## src/rtl/prod_accum_frame.sv

```systemverilog
// prod_accum_frame: sums a programmable-length frame of multiplier products
// into a wide accumulator and presents the frame sum on a held result port.
// Latency: the result is valid the cycle after the last product is accepted.
// Backpressure: prod_ready drops while a result waits for acc_ready. Nothing
// decoded from prod_valid or acc_ready reaches prod_ready or acc_valid.
// Ports:
//   clock, reset                 - rising-edge clock, synchronous active-high reset
//   prod_in/prod_valid/prod_ready - product stream in (valid/ready)
//   frame_len                    - products per frame, sampled on the first product
//   clear                        - synchronous abort of the partial frame and pending result
//   acc_out/acc_ovf/acc_valid/acc_ready - frame result out (valid/ready)
//   busy                         - a frame is being accumulated
module prod_accum_frame #(
  parameter int PROD_W = 32,
  parameter int ACC_W  = 40,
  parameter int CNT_W  = 8
) (
  input  logic              clock,
  input  logic              reset,
  input  logic [PROD_W-1:0] prod_in,
  input  logic              prod_valid,
  output logic              prod_ready,
  input  logic [CNT_W-1:0]  frame_len,
  input  logic              clear,
  output logic [ACC_W-1:0]  acc_out,
  output logic              acc_ovf,
  output logic              acc_valid,
  input  logic              acc_ready,
  output logic              busy
);

  typedef enum logic [1:0] {IDLE, ACCUM, HOLD} state_t;

  state_t           state;
  logic [ACC_W-1:0] acc;
  logic [CNT_W-1:0] cnt;
  logic [CNT_W-1:0] len_q;
  logic             ovf_q;

  logic [ACC_W-1:0] prod_ext;
  logic [ACC_W:0]   sum;
  logic             ovf_new;
  logic [CNT_W-1:0] len_eff;
  logic [CNT_W-1:0] cnt_inc;
  logic             take;

  always_comb begin
    prod_ext = ACC_W'(prod_in);
    // One extra bit captures the carry out of the accumulator.
    sum      = {1'b0, acc} + {1'b0, prod_ext};
    ovf_new  = ovf_q | sum[ACC_W];
    // A zero length would never terminate, so it behaves as a 1-product frame.
    len_eff  = (frame_len == '0) ? CNT_W'(1) : frame_len;
    cnt_inc  = cnt + CNT_W'(1);
    take     = prod_valid & prod_ready;
  end

  // prod_ready, acc_valid and busy are registered alongside the state so they
  // depend only on state. prod_ready stays low during reset and comes up on
  // the first edge after reset is released.
  always_ff @(posedge clock) begin
    if (reset) begin
      state      <= IDLE;
      acc        <= '0;
      cnt        <= '0;
      len_q      <= '0;
      ovf_q      <= 1'b0;
      acc_out    <= '0;
      acc_ovf    <= 1'b0;
      acc_valid  <= 1'b0;
      busy       <= 1'b0;
      prod_ready <= 1'b0;
    end else if (clear) begin
      // acc_out keeps its last value; acc_valid alone qualifies it.
      state      <= IDLE;
      acc        <= '0;
      cnt        <= '0;
      ovf_q      <= 1'b0;
      acc_valid  <= 1'b0;
      busy       <= 1'b0;
      prod_ready <= 1'b1;
    end else begin
      case (state)
        IDLE: begin
          prod_ready <= 1'b1;
          if (take) begin
            len_q <= len_eff;
            acc   <= prod_ext;
            cnt   <= CNT_W'(1);
            ovf_q <= 1'b0;
            if (len_eff == CNT_W'(1)) begin
              acc_out    <= prod_ext;
              acc_ovf    <= 1'b0;
              acc_valid  <= 1'b1;
              prod_ready <= 1'b0;
              state      <= HOLD;
            end else begin
              busy  <= 1'b1;
              state <= ACCUM;
            end
          end
        end
        ACCUM: begin
          // A low prod_valid is a stall: acc and cnt simply hold.
          if (take) begin
            acc   <= sum[ACC_W-1:0];
            ovf_q <= ovf_new;
            cnt   <= cnt_inc;
            if (cnt_inc == len_q) begin
              acc_out    <= sum[ACC_W-1:0];
              acc_ovf    <= ovf_new;
              acc_valid  <= 1'b1;
              busy       <= 1'b0;
              prod_ready <= 1'b0;
              state      <= HOLD;
            end
          end
        end
        HOLD: begin
          if (acc_ready) begin
            acc_valid  <= 1'b0;
            prod_ready <= 1'b1;
            state      <= IDLE;
          end
        end
        default: begin
          state      <= IDLE;
          acc_valid  <= 1'b0;
          busy       <= 1'b0;
          prod_ready <= 1'b1;
        end
      endcase
    end
  end

endmodule

```

## config.mk

```make
export PLATFORM = ihp-sg13g2
export DESIGN_NAME = prod_accum_frame
export DESIGN_NICKNAME = d
export VERILOG_FILES = /design/src/rtl/prod_accum_frame.sv
export SDC_FILE = /design/constraint.sdc
export NUM_CORES = 1
export LEC_CHECK = 0
export BUFFER_PORTS_ARGS = -buffer_cell sg13g2_buf_2
export CAP_MARGIN = 20
export CORE_MARGIN = 17
export CORE_UTILIZATION = 38
export CTS_CLUSTER_SIZE = 7
export DETAILED_ROUTE_END_ITERATION = 8
export SKIP_CTS_REPAIR_TIMING = 1
export SLEW_MARGIN = 10
export SYNTH_ARGS = -nofsm -noshare
export SYNTH_HDL_FRONTEND = slang
export SYNTH_SLANG_ARGS = --single-unit
```

## constraint.sdc

```tcl
create_clock -name clock -period 2.89 [get_ports clock]
set_input_delay 0.1445 -clock clock [delete_from_list [all_inputs] [get_ports clock]]
set_output_delay 0.1445 -clock clock [all_outputs]
set_load 0.05 [all_outputs]
```

# Word-level counts from Yosys, hierarchy flattened
# Index checks and enable logic that the tools add are counted.
[totals]
register_bits = 103
output_inout_bits = 44
inputBits = 45
ram_bits = 0
mem_count = 0
rom_bits = 0
latchBits = 0
[op_classes]
n_eq_ne = 13
n_div = 0
bitwise_logic = 4
addsub = 2
n_reduce_logical = 11
magnitude_cmp = 0
n_mux = 42
shifts = 0
n_mul = 0
[op_table]
columns = ["cell", "count"]
rows = [
  ["$mux 40", 6],
  ["$pmux 40 s2", 2],
  ["$add 40x32->41", 1],
  ["$mux 8", 3],
  ["$mux 1", 19],
  ["$pmux 8 s2", 1],
  ["$ne 2x2->1 const B", 6],
  ["$mux 2", 5],
  ["$reduce_and 5->1", 2],
  ["$ne 3x3->1 const B", 3],
  ["$pmux 1 s3", 3],
  ["$reduce_and 3->1", 3],
  ["$add 8x1->8 const B", 1],
  ["$eq 8x1->1 const B", 1],
  ["$eq 8x8->1", 1],
  ["$logic_not 8->1", 1],
  ["$pmux 2 s3", 1],
  ["$reduce_and 6->1", 1],
  ["$pmux 1 s2", 2],
  ["$reduce_and 4->1", 1],
  ["$eq 2x1->1 const B", 1],
  ["$eq 2x2->1 const B", 1],
  ["$logic_not 2->1", 1],
  ["$not 1->1", 2],
  ["other kinds (4)", 4],
]

# Depth between registers and ports, before layout
[logic_depth]
depth_word = 7
depth_mapped = 18
ltp_nobuf = 12

# Worst setup path before layout
# No wires, ideal clock.
[synth_path]
path_type = "reg2reg"
from = "register acc[2]"
to = "register acc[25]"
t_required_ns = 2.752
stages_incl_launch_ff = 18
setup_slack_ns = 0.701
t_arrival_ns = 2.051
setup_time_ns = 0.138
cell_sequence = "dfrbpq_1 -> buf_16 -> nand2_1 -> a221oi_1 -> or3_1 -> buf_4 -> nand4_1 -> buf_4 -> a21o_1 -> buf_4 -> a221oi_1 -> o21ai_1 -> a221oi_1 -> buf_2 -> nor3_1 -> a21o_1 -> a21o_1 -> a221oi_1"
[synth_between]
elab_chain_len = 3
[synth_lines]
columns = ["item", "line_no", "source"]
rows = [
  ["from (decl)", "35", "logic [ACC_W-1:0] acc;"],
  ["from (signal assigned)", "88", "acc <= prod_ext;"],
  ["from (signal assigned)", "106", "acc <= sum[ACC_W-1:0];"],
  ["$add 40x32->41", "50", "sum = {1'b0, acc} + {1'b0, prod_ext};"],
  ["$mux 40", "105", "if (take) begin"],
  ["$pmux 40 s2", "83", "case (state)"],
]
# No other way between the ends. The select of a mux whose other input is x is not followed.
# A chain may end at the register's enable or synchronous reset.

# Worst setup path in the final report
# Same ends and word-level chain as after synthesis.

==> run_results.csv <==
group,metric,value,unit
run_status,status,"complete, but fails checks",
run_status,failing_checks,"fanout limit",
critical_path,cp-start-kind,"flop",
global_routing,grt_pass1_vias,7266,
critical_path,critical_path_required,3.04,ns
synthesis,synthCells,1037,
critical_path,r2r-end,"acc[25]",
synthesis,yosysSeqAreaShare,36.1,%
critical_path,r2r_cells,12,
synthesis,dominantRegCellSynth,"sg13g2_dfrbpq_1",
placement,io_buffer_count,88,
critical_path,timing.critical_path.arrival,2.68,ns
critical_path,crit_path_max_fanout,8,
critical_path,worst-setup-path-type,"flop to flop",
routing,drt_drc_violations_left,0,
global_routing,gr_ovfl_total,0,
synthesis,synth_top_cell_by_area,"sg13g2_dfrbpq_1",
routing,wl_per_cell,24.1,um
synthesis,syn_area,14000,um^2
cells_and_area,sequential_cell_area,5050,um^2
synthesis,ys_ff_latch,103,
sta,rsz0062_at_grt,"false",
clocking,clkSlewWorstSetupHoldPaths,0.03,ns
cells_and_area,postLayoutCoreUtil,44.1,%
sta,post-route-min-period,2.53,ns
synthesis,synth.most_common_cell,"sg13g2_nor2_1",
critical_path,crit_path_start,"acc[2]",
cells_and_area,area_delta_synth_final,13.9,%
power_and_ir_drop,totalPowerFinal,3.56,mW
clocking,clockBufferDepth,2,
routing,drt_wl_total,29600,um
cells_and_area,nFillCells,2291,
floorplan,io-pin-count,89,
routing,metal2Wirelength,15000,um
clocking,clock-sinks,103,
critical_path,critical_path.reg2reg.startpoint,"acc[2]",
sta,count_of_final_setup_violators,0,
placement,gp_congestion,0.506,
hold_path,hold_path.startpoint,"frame_len[3]",
clocking,tritoncts.num_buffers,17,
power_and_ir_drop,p_per_area,223,nW/um^2
global_routing,grt_max_degree,17,
synthesis,postSynthAreaPerCell,13.5,um^2
hold_path,min_delay_path_depth,3,
sta,final_max_slew_viols,0,
clocking,ctsRootBufferMaster,"sg13g2_buf_8",
critical_path,timing.critical_path.to_type,"flop",
global_routing,grt_pass1_wl,46700,um
synthesis,synth_largest_type_area_fraction,36.1,%
synthesis,largest_cells_by_area_after_synthesis,"sg13g2_dfrbpq_1, sg13g2_nor2_1, sg13g2_xnor2_1, sg13g2_o21ai_1, sg13g2_a21oi_1",
hold_path,hold_path.class,"input port to flop",
routing,drt_iter0_markers,354,
critical_path,regToRegSetupSlack,0.36,ns
sta,timing.slew.headroom,83.1,%
clocking,h-tree-depth,4,
global_routing,grt_antenna_before_repair,0,
floorplan,start_util,38.7,%
placement,detailed_place_hpwl,23400,um
cells_and_area,multi_input_comb_area,7720,um^2
job,drv.max_cap_violation_count,0,
clocking,cts_tree,"done",
synthesis,synth-warning-count,1,
power_and_ir_drop,leakagePower,1320,nW
sta,clock.fmax,396,MHz
routing,route.vias.total,7309,
synthesis,yosys.cell_types.count,36,
floorplan,n_tap_cell,0,
routing,dr.pass1.iters,4,
routing,wl_metal4,1060,um
hold_path,hold_path_end,"len_q[3]",
sta,final-hold-violation-count,0,
sta,drv_fanout,1,
floorplan,horizontal_die_dimension,226,um
global_routing,groute.usage.overall,7.75,%
floorplan,die_height,226,um
cells_and_area,finalNetCount,1267,
floorplan,number_of_placement_rows,50,
floorplan,core,36100,um^2
power_and_ir_drop,max-vdd-ir-drop,5.97,mV
clocking,latest_clock_arrival_within_the_worst_skew_pair,0.31,ns
routing,metal3RoutedLength,13600,um
cells_and_area,final_layout_size_suffix_gt1_share,9.68,%
sta,fin_setup_tns,0,ns
routing,drt-vias-per-instance,5.95,
sta,fin_crit_sh,87.4,%
cells_and_area,antenna_cells_inserted,0,
synthesis,synth_top_cells_by_count,"sg13g2_nor2_1, sg13g2_dfrbpq_1, sg13g2_o21ai_1, sg13g2_nand2_1, sg13g2_a21oi_1",
sta,worst_slew_pin_slew,0.423,ns
floorplan,fp.dieArea,51000,um^2
routing,drt.antenna.violating_nets,0,
sta,clock_skew,0.0254,ns
## worst max-delay path: stages (launching register included)
cell and delay (ns):
sg13g2_dfrbpq_1 0.26, sg13g2_nand2_1 0.08, sg13g2_a221oi_1 0.19, sg13g2_or3_1 0.20
sg13g2_nand4_1 0.19, sg13g2_a21o_1 0.21, sg13g2_a221oi_1 0.29, sg13g2_o21ai_1 0.18
sg13g2_a221oi_1 0.33, sg13g2_nor3_1 0.09, sg13g2_a21o_1 0.12, sg13g2_a21o_1 0.11
sg13g2_a221oi_1 0.14
## through the flow
| step | setup slack, ns | cells | hold slack (ns) | area, um^2 |
|---|---|---|---|---|
| final | 0.365 | 1229 | 0.0275 | 15900 |
| after global routing | 0.0740 | 1229 | 0.00362 | 15900 |
| after CTS | 0.392 | 1229 | 0.00518 | 15900 |
| after detailed placement | 0.406 | 1203 | 0.281 | 15100 |
| after global placement | 0.463 | 1203 | 0.274 | 15100 |
| after floorplan | 0.701 | 1139 | 0.250 | 14700 |
## sequential cells by signal, indices dropped and copies added (netlist names)
signal / flops
acc: 40
acc_out: 40
cnt: 8
len_q: 8
state: 2
acc_ovf: 1
acc_valid: 1
busy: 1
ovf_q: 1
prod_ready: 1
## cells in the final DEF, fill, tap and decap left out, drive strengths merged
master | synthesis | final
nor2 | 158 | 158
a21oi | 84 | 84
and4 | 2 | 2
xor2 | 16 | 16
nand4 | 5 | 5
and2 | 26 | 26
inv | 45 | 54
or3 | 5 | 5
nor2b | 8 | 8
a21o | 19 | 19
nand2b | 5 | 5
nand3b | 7 | 7
xnor2 | 63 | 63
tiehi | 1 | 103
nand2 | 97 | 97
mux2 | 21 | 21
or4 | 5 | 5
o21ai | 99 | 99
nor3 | 50 | 50
a221oi | 17 | 17
and3 | 5 | 5
nor4 | 11 | 11
or2 | 12 | 12
buf | 100 | 181
a22oi | 34 | 34
nand3 | 39 | 39
dfrbpq | 103 | 103
## per-layer routing
metal / vias to the layer above / GRT usage (%) / share of wire (%)
Metal5: - / 0 / 0
Metal4: 0 / 0 / 3.6
Metal3: 172 / 13.0 / 46
Metal2: 3266 / 18.6 / 51
Metal1: 3871 / - / -
## how the worst max path moves through the flow
stage,end,slack [ns],cells after the start
after global placement,acc[25],0.46,12
final,acc[25],0.36,12
after CTS,acc[25],0.39,12
after global routing,acc[25],0.07,12
after detailed placement,acc[25],0.41,12
after floorplan,acc[25],0.70,17
## logic make-up after synthesis
family,after synthesis,share of synthesized area [%]
multiplexers,21,2.73
other,1,0.0519
XOR/XNOR,79,8.20
AO/OA/AOI/OAI,253,18.0
buffers and inverters,145,8.62
AND/OR/NAND/NOR,435,26.2
flip-flops,103,36.1
## power breakdown
part           switching (mW)  internal, mW  total (mW)
Combinational           0.191         0.105       0.296
Sequential             0.0174          1.96        1.98
Clock                   0.444         0.839        1.28
## layout make-up
type | count | share of cell area, %
Timing Repair Buffer | 164 | 8.53
Inverter | 45 | 1.56
Multi-Input combinational cell | 788 | 48.5
Sequential cell | 103 | 31.7
Tie cell | 103 | 4.70
Clock buffer | 17 | 4.71
Clock inverter | 9 | 0.308
Note: power is estimated with default switching activity, not from simulation.
